$ cat config.mk
export PLATFORM = asap7
export DESIGN_NAME = emitter_uart
export DESIGN_NICKNAME = d
export VERILOG_FILES = /design/src/rtl/emitter_uart.sv
export SDC_FILE = /design/constraint.sdc
export NUM_CORES = 1
export LEC_CHECK = 0
export ABC_CLOCK_PERIOD_IN_PS = 550
export BUFFER_PORTS_ARGS = -buffer_cell BUFx2_ASAP7_75t_R
export CORE_MARGIN = 0.75
export CORE_UTILIZATION = 50
export CORNER = WC
export DETAILED_ROUTE_END_ITERATION = 12
export PLACE_DENSITY_LB_ADDON = 0.15
export SLEW_MARGIN = 20
export SYNTH_ARGS = -nofsm -noshare
export SYNTH_HDL_FRONTEND = slang
export SYNTH_SLANG_ARGS = --single-unit
$ cat constraint.sdc
# times in ps, capacitances in fF
create_clock -name i_clk -period 550 [get_ports i_clk]
set_input_delay 82.5 -clock i_clk [delete_from_list [all_inputs] [get_ports i_clk]]
set_output_delay 82.5 -clock i_clk [all_outputs]
set_load 5 [all_outputs]
$ cat src/rtl/emitter_uart.sv
// emitter_uart
//   Transmit-only 8N1 UART used as the SoC console output. Bytes written
//   through the IO write path are buffered in a small FIFO. A frame FSM
//   serialises them LSB first at baud_rate. The bit period is DIV clock
//   cycles, derived from clk_freq_hz by rounding to the nearest integer.
//
// Parameters
//   clk_freq_hz : input clock frequency in Hz
//   baud_rate   : serial bit rate
//   FIFO_DEPTH  : byte buffer entries (power of two, >= 2)
//
// Ports
//   i_clk     : clock, all flops on the rising edge
//   i_rst     : asynchronous active-high reset
//   i_data    : byte to transmit
//   i_valid   : write strobe, one cycle per byte
//   o_ready   : registered "FIFO not full"; a write is taken only when high
//   o_uart_tx : serial line, idle high, driven directly from a flop
module emitter_uart #(
  parameter int clk_freq_hz = 50000000,
  parameter int baud_rate   = 230400,
  parameter int FIFO_DEPTH  = 4
) (
  input  logic       i_clk,
  input  logic       i_rst,
  input  logic [7:0] i_data,
  input  logic       i_valid,
  output logic       o_ready,
  output logic       o_uart_tx
);

  localparam int DIV = (clk_freq_hz + baud_rate / 2) / baud_rate;
  localparam int CW  = (DIV > 1) ? $clog2(DIV) : 1;
  localparam int AW  = $clog2(FIFO_DEPTH);
  localparam logic [CW-1:0] CNT_RELOAD = CW'(DIV - 1);

  typedef enum logic [1:0] {
    IDLE,
    START,
    DATA,
    STOP
  } state_t;

  // FIFO storage and pointers (one extra MSB to tell full from empty)
  logic [7:0]  mem_q [FIFO_DEPTH];
  logic [AW:0] wptr_q, wptr_d;
  logic [AW:0] rptr_q, rptr_d;
  logic        ready_q;

  // Transmitter state
  state_t      state_q;
  logic        tx_q;
  logic [CW-1:0] cnt_q;
  logic [2:0]  bit_q;
  logic [7:0]  shift_q;

  logic empty;
  logic full_d;
  logic push;
  logic pop;
  logic bit_done;

  always_comb begin
    empty    = (wptr_q == rptr_q);
    // Acceptance uses the registered ready, so a write that coincides with a
    // pop from a full FIFO is still dropped.
    push     = i_valid & ready_q;
    bit_done = (cnt_q == '0);
    // The FSM takes a byte either from IDLE or at the last cycle of a stop
    // bit, which is what keeps back-to-back frames contiguous.
    pop      = !empty && ((state_q == IDLE) || ((state_q == STOP) && bit_done));
    wptr_d   = wptr_q + (AW + 1)'(push);
    rptr_d   = rptr_q + (AW + 1)'(pop);
    full_d   = (wptr_d[AW] != rptr_d[AW]) && (wptr_d[AW-1:0] == rptr_d[AW-1:0]);
  end

  // Storage has no reset so it can map onto plain memory.
  always_ff @(posedge i_clk) begin
    if (push) begin
      mem_q[wptr_q[AW-1:0]] <= i_data;
    end
  end

  always_ff @(posedge i_clk or posedge i_rst) begin
    if (i_rst) begin
      wptr_q  <= '0;
      rptr_q  <= '0;
      ready_q <= 1'b1;
    end else begin
      wptr_q  <= wptr_d;
      rptr_q  <= rptr_d;
      ready_q <= !full_d;
    end
  end

  // Frame FSM. The line level is registered together with each state change,
  // so every bit lasts exactly DIV cycles (cnt_q counts DIV-1 down to 0).
  always_ff @(posedge i_clk or posedge i_rst) begin
    if (i_rst) begin
      state_q <= IDLE;
      tx_q    <= 1'b1;
      cnt_q   <= '0;
      bit_q   <= '0;
      shift_q <= '0;
    end else begin
      case (state_q)
        IDLE: begin
          tx_q <= 1'b1;
          if (pop) begin
            state_q <= START;
            tx_q    <= 1'b0;
            cnt_q   <= CNT_RELOAD;
            shift_q <= mem_q[rptr_q[AW-1:0]];
          end
        end
        START: begin
          if (bit_done) begin
            state_q <= DATA;
            tx_q    <= shift_q[0];
            shift_q <= {1'b0, shift_q[7:1]};
            bit_q   <= '0;
            cnt_q   <= CNT_RELOAD;
          end else begin
            cnt_q <= cnt_q - CW'(1);
          end
        end
        DATA: begin
          if (bit_done) begin
            cnt_q <= CNT_RELOAD;
            if (bit_q == 3'd7) begin
              state_q <= STOP;
              tx_q    <= 1'b1;
            end else begin
              bit_q   <= bit_q + 3'd1;
              tx_q    <= shift_q[0];
              shift_q <= {1'b0, shift_q[7:1]};
            end
          end else begin
            cnt_q <= cnt_q - CW'(1);
          end
        end
        STOP: begin
          if (bit_done) begin
            if (pop) begin
              state_q <= START;
              tx_q    <= 1'b0;
              cnt_q   <= CNT_RELOAD;
              shift_q <= mem_q[rptr_q[AW-1:0]];
            end else begin
              state_q <= IDLE;
            end
          end else begin
            cnt_q <= cnt_q - CW'(1);
          end
        end
        default: begin
          state_q <= IDLE;
          tx_q    <= 1'b1;
        end
      endcase
    end
  end

  assign o_ready   = ready_q;
  assign o_uart_tx = tx_q;

endmodule

# Word-level counts from Yosys, hierarchy flattened
# Memories as Yosys holds them, arrays and structs flattened.
# Index checks and enable logic that the tools add are counted.
[totals]
mem_bits_ro = 0
word_cells = 72
mem_bits_rw = 32
n_memories = 1
register_bits = 29
latch_bits = 0
[classes]
multipliers = 0
reduce_logical = 14
addsub = 4
shift = 0
mux = 30
bitwise_logic = 1
n_lt_le_gt_ge = 0
div_mod_pow = 0
n_eq_ne = 14
[memory_table]
columns = ["name", "words", "width", "rd", "rd_ports_with_merged_regs", "wr", "line_no", "source"]
rows = [
  ["mem_q", 4, 8, 1, 0, 1, "45", "logic [7:0] mem_q [FIFO_DEPTH];"],
]
[op_table]
columns = ["op", "count"]
rows = [
  ["$mux W8", 8],
  ["$pmux W8 S4", 1],
  ["$pmux W8 S3", 1],
  ["$ne A2 B2 Y1 const B", 7],
  ["$reduce_and A4 Y1", 3],
  ["$mux W2", 5],
  ["$mux W1", 9],
  ["$mux W3", 3],
  ["$logic_not A8 Y1", 1],
  ["$pmux W2 S4", 1],
  ["$sub A8 B1 Y8 const B", 1],
  ["$add A3 B1 Y3", 2],
  ["$pmux W3 S2", 1],
  ["$reduce_and A5 Y1", 1],
  ["$eq A2 B2 Y1 const B", 2],
  ["$pmux W1 S4", 1],
  ["$add A3 B1 Y3 const B", 1],
  ["$eq A3 B3 Y1", 1],
  ["$eq A3 B3 Y1 const B", 1],
  ["$logic_and A1 B1 Y1", 3],
  ["$eq A2 B1 Y1 const B", 1],
  ["$eq A2 B2 Y1", 1],
  ["$logic_not A1 Y1", 2],
  ["$logic_not A2 Y1", 1],
  ["other kinds (5)", 5],
]

# Depth between registers and ports, before layout
# Gate-level depths: netlist (run 1).
[logic_depth]
ltp_word = 8
mapped_depth = 8
ltp_nobuf = 5

# Worst setup path before layout (run 1)
# Ideal clock, no wire load.
[synth_timing]
path_kind = "register to register"
startpoint = "reg cnt_q[1]"
endpoint = "reg shift_q[0]"
synth_period_minus_slack_ps = 452.3
setup_slack_ps = 97.7
required_ps = 515.3
stages_incl_launch_ff = 7
arrival_time_ps = 417.6
path_buffers = 2
cell_sequence = "DFFASRHQNx1 > AND4x2 > BUFx6f > AOI21x1 > AOI211x1 > BUFx3 > AO21x1"
[synth_between]
elab_chain_len = 7
word_cells_on_any_way = 11
cone_classes = "3 x eq/ne; 3 x mux; 5 x reduce/logical"
[synth_rtl]
columns = ["item", "line_no", "source"]
rows = [
  ["from (decl)", "53", "logic [CW-1:0] cnt_q;"],
  ["from (signal assigned)", "124", "cnt_q <= cnt_q - CW'(1);"],
  ["from (signal assigned)", "139", "cnt_q <= cnt_q - CW'(1);"],
  ["from (signal assigned)", "153", "cnt_q <= cnt_q - CW'(1);"],
  ["$logic_not A8 Y1 *", "68", "bit_done = (cnt_q == '0);"],
  ["$logic_and A1 B1 Y1", "71", "pop = !empty && ((state_q == IDLE) || ((state_q == STOP) && bit_done));"],
  ["$logic_or A1 B1 Y1", "71", ""],
  ["$logic_and A1 B1 Y1", "71", ""],
  ["$mux W8 (2 in series)", "-", ""],
  ["$pmux W8 S4", "-", ""],
  ["to (signal assigned)", "113", "shift_q <= mem_q[rptr_q[AW-1:0]];"],
  ["to (signal assigned)", "120", "shift_q <= {1'b0, shift_q[7:1]};"],
  ["to (signal assigned)", "136", "shift_q <= {1'b0, shift_q[7:1]};"],
  ["to (decl)", "55", "logic [7:0] shift_q;"],
]
# Every way passes the cells marked *; elsewhere a longest branch is shown, timed or not. The select of a mux whose other input is x is not followed.
# A chain may end at the register's enable or synchronous reset.

# Worst setup path in the final report (run 1)
[layout_timing]
startpoint = "reg cnt_q[4]"
endpoint = "reg ready_q, in the netlist o_ready"
[layout_between]
elab_chain_len = 8
word_cells_on_any_way = 9
cone_classes = "1 x add/sub; 2 x eq/ne; 6 x reduce/logical"
[layout_rtl]
columns = ["item", "line_no", "source"]
rows = [
  ["$logic_not A8 Y1 *", "68", ""],
  ["$logic_and A1 B1 Y1 *", "71", ""],
  ["$logic_or A1 B1 Y1 *", "71", ""],
  ["$logic_and A1 B1 Y1 *", "71", ""],
  ["$add A3 B1 Y3 *", "73", "rptr_d = rptr_q + (AW + 1)'(pop);"],
  ["$eq A2 B2 Y1 / $ne A1 B1 Y1 (equally long branches)", "74", "full_d = (wptr_d[AW] != rptr_d[AW]) && (wptr_d[AW-1:0] == rptr_d[AW-1:0]);"],
  ["$logic_and A1 B1 Y1 *", "74", ""],
  ["$logic_not A1 Y1 *", "92", "ready_q <= !full_d;"],
  ["to (signal assigned)", "92", ""],
  ["to (decl)", "48", "logic ready_q;"],
]
# Every way passes the cells marked *; elsewhere a longest branch is shown, timed or not.

==> results of run 1 <==
[registers in the layout, indices dropped and copies added, names as in the netlist]
signal     count
mem_q         32
cnt_q          8
shift_q        8
bit_q          3
rptr_q         3
wptr_q         3
state_q        2
o_ready        1
o_uart_tx      1
[logic make-up (layout without fill, tap and decap cells)]
group,Yosys count,in the layout,synth area share
compound gates,118,118,0.262
xor+xnor,10,10,0.0338
other cells,1,29,0.000921
simple gates,108,108,0.209
buf+inv,53,69,0.0666
flops,61,61,0.428
[cell type report]
type	count	area share
clock inverter	4	0.00720
multi-input combinational	236	0.455
tap	70	0.0387
sequential	61	0.386
clock buffer	12	0.0329
timing repair buffer	21	0.0293
inverter	32	0.0268
tie	29	0.0241
[critical path: cells and delay by family, from the launching register on]
family	cells	cell delay, ps
AO/OA/AOI/OAI	1	71
flip-flops	1	129
AND/OR/NAND/NOR	4	271
[through the flow]
| step | total power [mW] | cell area [um2] | std cells |
|---|---|---|---|
| 2_1_floorplan | 0.402 | 48.7 | 379 |
| 3_3_place_gp | 0.416 | 50.6 | 449 |
| 3_5_place_dp | 0.418 | 50.6 | 449 |
| 4_1_cts | 0.509 | 52.7 | 465 |
| 5_1_grt | 0.527 | 52.7 | 465 |
| 6_report | 0.508 | 52.7 | 465 |
[metal layers]
layer | global-route usage | vias to the layer above | routed length [um]
M2 | 0.195 | 1746 | 334
M4 | 0.0197 | 14 | 46
M5 | 0.0178 | 0 | 11
M1 | - | 1234 | -
M3 | 0.149 | 104 | 365
M7 | 0 | - | 0
M6 | 0 | 0 | 0
[cell usage in the layout (no fill, tap or decap), types with 5 or more instances in the layout]
cell type,netlist,final
NAND2x1,48,48
OA21x2,46,46
AO21x1,44,44
DFFHQNx1,32,32
INVx1,32,31
DFFASRHQNx1,29,29
TIEHIx1,1,29
BUFx2,17,29
NOR2x1,20,20
AND3x1,11,11
OA211x2,8,8
AND2x2,7,7
OR3x1,6,6
XOR2x2,5,5
AND4x1,5,5
XNOR2x2,5,5
[worst max path at each step]
stage	slack (ps)	depth (start not counted)	endpoint	from
detailed placement	83	5	o_ready	cnt_q[4]
floorplan	98	6	shift_q[0]	cnt_q[1]
global route	67	5	o_ready	cnt_q[4]
CTS	77	5	o_ready	cnt_q[4]
global placement	94	5	o_ready	cnt_q[4]
finish	77	5	o_ready	cnt_q[4]
[where the power goes]
group / leakage [nW] / internal, mW / total [mW] / switching [mW]
combinational: 349 / 0.119 / 0.216 / 0.0964
sequential: 168 / 0.164 / 0.199 / 0.0348
clock: 38.9 / 0.0508 / 0.0935 / 0.0427
==> impl_metrics.yaml, run 1 <==
outcome:
  status: "completed"
timing:
  finalCriticalPeriod_ps: 473
  hold_slack_ps: 18.0
  post-route-period-util: 0.860
  worst_slack_ps: 76.7
  final-setup-viol-count: 0
  setup-tns-final_ps: 0
  hold_viol: 0
  max-slew-margin-rel: 0.292
  finalClockSkew_ps: 12.0
  rsz0062_at_grt: "false"
  max_freq_mhz: 2110
  worst_pin_slew_ps: 227
  slew_viol_final: 0
floorplanning:
  coreArea_um2: 91.9
  fp.dieW_um: 11.2
  io_pins: 13
  die_area_um2: 126
  die_height_um: 11.2
  start_util: 0.517
  rows: 35
yosys:
  yosysSeqAreaShare: 0.428
  post_synth_num_cell_types: 35
  synthMostInstantiatedCell: "NAND2x1"
  synth.top_cells.by_count: "48 x NAND2x1, 46 x OA21x2, 44 x AO21x1"
  synth_top_cell_by_area: "DFFASRHQNx1"
  yosysWarnings: 1
  ys_ff_latch: 61
  syn_inst: 351
  async_reset_ff_frac: 0.475
  syn_area_per_cell_um2: 0.135
  synthFlopType: "DFFHQNx1"
  synth_top_area_frac: 0.231
  syn-cell-area_um2: 47.5
  ys_top_cells_by_area: "DFFASRHQNx1 23%, DFFHQNx1 20%, OA21x2 9.9%"
critical_path:
  timing.rr.end: "o_ready"
  crit_slowest_cell: "DFFASRHQNx1"
  end_kind: "flop"
  r2r_cells: 5
  critPathKind: "flop to flop"
  worstReg2RegStart: "cnt_q[4]"
  slowest_delay_ps: 129
  critPathMaxFanout: 9
  r2r_slack_ps: 77
  cp_data_arrival_time_ps: 568
  cp_cell_sequence: "AND4x1, AO31x2, AND3x1, NOR3x1, OR5x1"
  cp-start-kind: "flop"
  critPathRequiredTime_ps: 644
min_path:
  hold_depth: 2
  hold_path_class: "input port to flop"
  min-delay-start: "i_data[3]"
  hold_path_end: "mem_q[2][3]"
detailed_routing:
  via_count: 3098
  first_pass_iters: 4
  vias_per_cell: 6.66
  wl_per_cell_um: 1.63
  drtIter0Drc: 58
  drt_wl_total_um: 757
  drcViolationCount: 0
  drtAntennaViolNets: 0
grt:
  grt_pass1_vias: 2770
  grt_pass1_wl_um: 1250
  grt_usage: 0.0778
  overflow: 0
  grt_max_degree: 32
pwr:
  powerDensity_nw_per_um2: 9650
  p_leak_nw: 556
  ir_drop_v: 0.00277
layout:
  multi_input_comb_area_um2: 24.0
  drive_above_1_share: 0.294
  diodes: 0
  nNetsFinal: 401
  post-route-util: 0.573
  layout-area-overhead-vs-synth_pct: 10.9
  seq_area_um2: 20.3
  nFillCells: 499
clock_network:
  insertion_delay_ps: 97
  cts_buffer_depth: 2
  cts_made_buffers: 9
  h-tree-depth: 3
  tritoncts: "built"
  cts-root-buf: "BUFx2"
  cts_setup_buffers: 0
  clock_sinks: 61
  cts_resized: 0
  clkTransAtPathRegs_ps: 59
  hold_buffers: 0
place:
  hpwl_um: 522
  place.gp.congestion: 0.547
  io_buffers: 12
  place_ws_ps: 83.4
flow_run:
  cap_violations: 0
(Power assumes the default switching activity.)
==> inputs of run 2 (changes only) <==
Settings changed: PLACE_DENSITY set to 0.71, PLACE_DENSITY_LB_ADDON 0.15 to unset.
==> impl_metrics.yaml, run 2 (same netlist as run 1, synthesis figures left out) <==
clock_network:
  cts-root-buf: "BUFx2"
  cts_setup_buffers: 0
  hold_buffers: 0
  tritoncts: "built"
  clock_sinks: 61
  cts_made_buffers: 9
  clkTransAtPathRegs_ps: 58
  cts_buffer_depth: 2
  cts_resized: 0
  h-tree-depth: 3
  insertion_delay_ps: 97
floorplanning:
  rows: 35
  start_util: 0.517
  die_height_um: 11.2
  fp.dieW_um: 11.2
  io_pins: 13
  coreArea_um2: 91.9
  die_area_um2: 126
detailed_routing:
  vias_per_cell: 6.74
  drtAntennaViolNets: 0
  route.m3.wl_um: 360
  first_pass_iters: 2
  drt_wl_total_um: 759
  wl_per_cell_um: 1.64
  via_count: 3120
  drcViolationCount: 0
  wl_m2_um: 336
  drtIter0Drc: 41
  wl_m4_um: 46
pwr:
  ir_drop_v: 0.00221
  powerDensity_nw_per_um2: 9650
  p_leak_nw: 553
  power_mw: 0.507
grt:
  overflow: 0
  grt_usage: 0.0787
  grt_pass1_vias: 2771
  grt_pass1_wl_um: 1270
  grt_max_degree: 32
critical_path:
  critPathKind: "flop to flop"
  cp-start-kind: "flop"
  end_kind: "flop"
  critPathRequiredTime_ps: 650
  r2r_cells: 5
  critPathMaxFanout: 12
  cp_data_arrival_time_ps: 579
min_path:
  hold_path_class: "input port to flop"
  hold_depth: 2
layout:
  drive_above_1_share: 0.290
  largest_register_ffs: 32
  layout-area-overhead-vs-synth_pct: 10.6
  nNetsFinal: 399
  nFillCells: 506
  diodes: 0
  final_common_cell: "NAND2x1"
  layout_common_cells: "48 x NAND2x1, 46 x OA21x2, 44 x AO21x1"
timing:
  finalClockSkew_ps: 10.4
  finalCriticalPeriod_ps: 479
  hold_viol: 0
  rsz0062_at_grt: "false"
  final-setup-viol-count: 0
  max_freq_mhz: 2090
  worst_pin_slew_ps: 232
  max-slew-margin-rel: 0.276
  post-route-period-util: 0.871
  setup-tns-final_ps: 0
  slew_viol_final: 0
place:
  place.gp.congestion: 0.542
  hpwl_um: 521
  io_buffers: 12
outcome:
  status: "completed"
flow_run:
  cap_violations: 0
[run 2: cell count changes in the layout (fill, tap and decap cells not counted)]
cell   delta
BUFx2     -2
[run 2: through the flow]
step / setup slack (ps) / hold WS (ps) / cells / util / instance area (um2)
global route: 59.1 / 8.73 / 463 / 0.572 / 52.5
detailed placement: 76.3 / 82.2 / 447 / 0.549 / 50.4
finish: 71.2 / 18.3 / 463 / 0.572 / 52.5
global placement: 92.4 / 83.6 / 447 / 0.549 / 50.4
floorplan: 97.7 / 77.8 / 379 / - / 48.7
CTS: 77.2 / 15.0 / 463 / 0.572 / 52.5
[run 2: cell type report]
class | count | area, um2 | share of cell area
Tie cell | 29 | 1.27 | 0.0241
Clock inverter | 4 | 0.379 | 0.00722
Tap cell | 70 | 2.04 | 0.0389
Multi-Input combinational cell | 236 | 24.0 | 0.456
Sequential cell | 61 | 20.3 | 0.387
Clock buffer | 12 | 1.74 | 0.0330
Inverter | 32 | 1.41 | 0.0269
Timing Repair Buffer | 19 | 1.40 | 0.0266
[run 2: routing by layer]
metal  part of all wire  up-vias  track usage
M7                    0        -            0
M6                    0        0            0
M5                0.020        0       0.0252
M4                0.061       19       0.0175
M3                 0.47      121        0.146
M2                 0.44     1750        0.200
M1                    -     1230            -
[run 2: report_power, final]
part,switching [mW],leakage [nW],internal [mW]
Combinational,0.0942,346,0.119
Clock,0.0424,38.9,0.0508
Sequential,0.0365,168,0.164
Total,0.173,553,0.333
[run 2: worst max-delay path, stage by stage, from the launching register on]
cell and delay [ps]:
DFFASRHQNx1 133, AND4x2 108, AO31x2 70, AND3x1 64, NOR3x1 30, OR5x1 73
[run 2: final timing paths]
path                               endpoint       from  slack, ps
worst max-delay path                o_ready   cnt_q[0]         71
worst min-delay path            mem_q[2][3]  i_data[3]         18
worst max register to register      o_ready   cnt_q[0]         71
worst min register to register     cnt_q[7]   cnt_q[7]         82
max in group asynchronous         o_uart_tx      i_rst        422
min in group asynchronous          cnt_q[7]      i_rst         23
==> inputs of run 3 (changes only) <==
Settings changed: REMOVE_ABC_BUFFERS set to 1.
==> impl_metrics.yaml, run 3 (same netlist as run 1, synthesis figures left out) <==
pwr:
  p_clk_frac: 0.152
  seqPwrFrac: 0.412
  comb_power_share: 0.437
  ir_drop_v: 0.00240
  p_int_mw: 0.314
  powerDensity_nw_per_um2: 9380
  p_leak_nw: 541
  p_sw_frac: 0.354
  switching_power_mw: 0.173
clock_network:
  h-tree-depth: 3
  cts_resized: 0
  tritoncts: "built"
  insertion_delay_ps: 97
  cts_setup_buffers: 0
  clkTransAtPathRegs_ps: 58
  cts-root-buf: "BUFx2"
  clock_sinks: 61
  cts_made_buffers: 9
  cts_buffer_depth: 2
  hold_buffers: 0
grt:
  overflow: 0
  grt_pass1_wl_um: 1250
  grt_usage: 0.0778
  grt_max_degree: 32
  grt_pass1_vias: 2756
floorplanning:
  io_pins: 13
  fp.dieW_um: 11.2
  die_height_um: 11.2
  coreArea_um2: 91.9
  die_area_um2: 126
  start_util: 0.517
  rows: 35
critical_path:
  cp-start-kind: "flop"
  r2r_cells: 5
  slowest_delay_ps: 133
  cp_data_arrival_time_ps: 573
  end_kind: "flop"
  cp_cell_sequence: "AND4x2, AO31x2, AND3x1, NOR3x1, OR5x1"
  cp.buffers_inverters: 0
  critPathRequiredTime_ps: 642
  critPathKind: "flop to flop"
  critPathMaxFanout: 12
  crit_cells: 5
  cp_top_family: "simple AND/OR/NAND/NOR gates"
  crit_slowest_cell: "DFFASRHQNx1"
detailed_routing:
  wl_per_cell_um: 1.62
  first_pass_iters: 3
  vias_per_cell: 6.55
  wl_m2_um: 327
  drtIter0Drc: 41
  drtAntennaViolNets: 0
  via_count: 3034
  drcViolationCount: 0
  route.m3.wl_um: 366
  highest_layer: "M5"
  drt_wl_total_um: 748
  wl_m4_um: 41
timing:
  hold_slack_ps: 18.0
  final-setup-viol-count: 0
  finalClockSkew_ps: 9.22
  slew_viol_final: 0
  hold_viol: 0
  worst_pin_slew_ps: 219
  rsz0062_at_grt: "false"
  max-slew-margin-rel: 0.317
  max_freq_mhz: 2080
  finalCriticalPeriod_ps: 481
  post-route-period-util: 0.874
place:
  io_buffers: 12
  place.gp.congestion: 0.529
  hpwl_um: 527
  place_area_um2: 50.4
  place_inst: 447
layout:
  final_common_cell: "NAND2x1"
  design_area_um2: 52.0
  layout-area-overhead-vs-synth_pct: 9.54
  layout_common_cells: "48 x NAND2x1, 46 x OA21x2, 44 x AO21x1"
  seq_area_um2: 20.3
  nNetsFinal: 399
  multi_input_comb_area_um2: 24.0
  nFillCells: 515
  post-route-util: 0.567
  diodes: 0
  largest_register_ffs: 32
  drive_above_1_share: 0.290
  instances_no_fill: 463
flow_run:
  cap_violations: 0
min_path:
  hold_path_class: "input port to flop"
  hold_depth: 2
outcome:
  status: "completed"
==> run 3: changes by cell type in the layout (fill, tap and decap cells not counted) <==
| cell | before | now |
|---|---|---|
| INVx5 | 0 | 3 |
| INVx6 | 2 | 0 |
| BUFx10 | 1 | 0 |
| BUFx24 | 2 | 1 |
| INVx3 | 2 | 3 |
==> run 3: metrics by stage <==
stage          setup WS (ps)  power (mW)  TNS [ps]
2_1_floorplan          -55.8       0.391      -447
3_3_place_gp            91.4       0.414         0
3_5_place_dp            79.0       0.417         0
4_1_cts                 72.1       0.489         0
5_1_grt                 59.1       0.507         0
6_report                69.4       0.488         0
==> run 3: cell type report <==
class                      instances  area share
multi-input combinational        236       0.461
clock buffer                      10      0.0210
clock inverter                     6      0.0101
sequential                        61       0.391
tap                               70      0.0392
tie                               29      0.0244
inverter                          32      0.0272
timing repair buffer              19      0.0269
==> run 3: per-layer routing <==
layer  global-route usage  up-vias
M7                      0        -
M6                      0        0
M5                 0.0262        0
M4                 0.0187       16
M3                  0.150      100
M2                  0.187     1688
M1                      -     1230
==> run 3: final timing paths <==
path / from / endpoint / slack, ps
min in group asynchronous: i_rst / cnt_q[7] / 25
setup / recovery: cnt_q[0] / o_ready / 69
hold reg to reg: cnt_q[7] / cnt_q[7] / 84
hold / removal: i_data[2] / mem_q[1][2] / 18
setup reg to reg: cnt_q[0] / o_ready / 69
max in group asynchronous: i_rst / o_uart_tx / 425
==> run 3: power by group through the flow <==
stage	combinational, mW	sequential [mW]	clock [mW]
after floorplan	0.187	0.204	0
after global placement	0.210	0.204	0
after detailed placement	0.212	0.205	0
after CTS	0.213	0.201	0.0749
after global routing	0.225	0.204	0.0783
final	0.213	0.201	0.0740
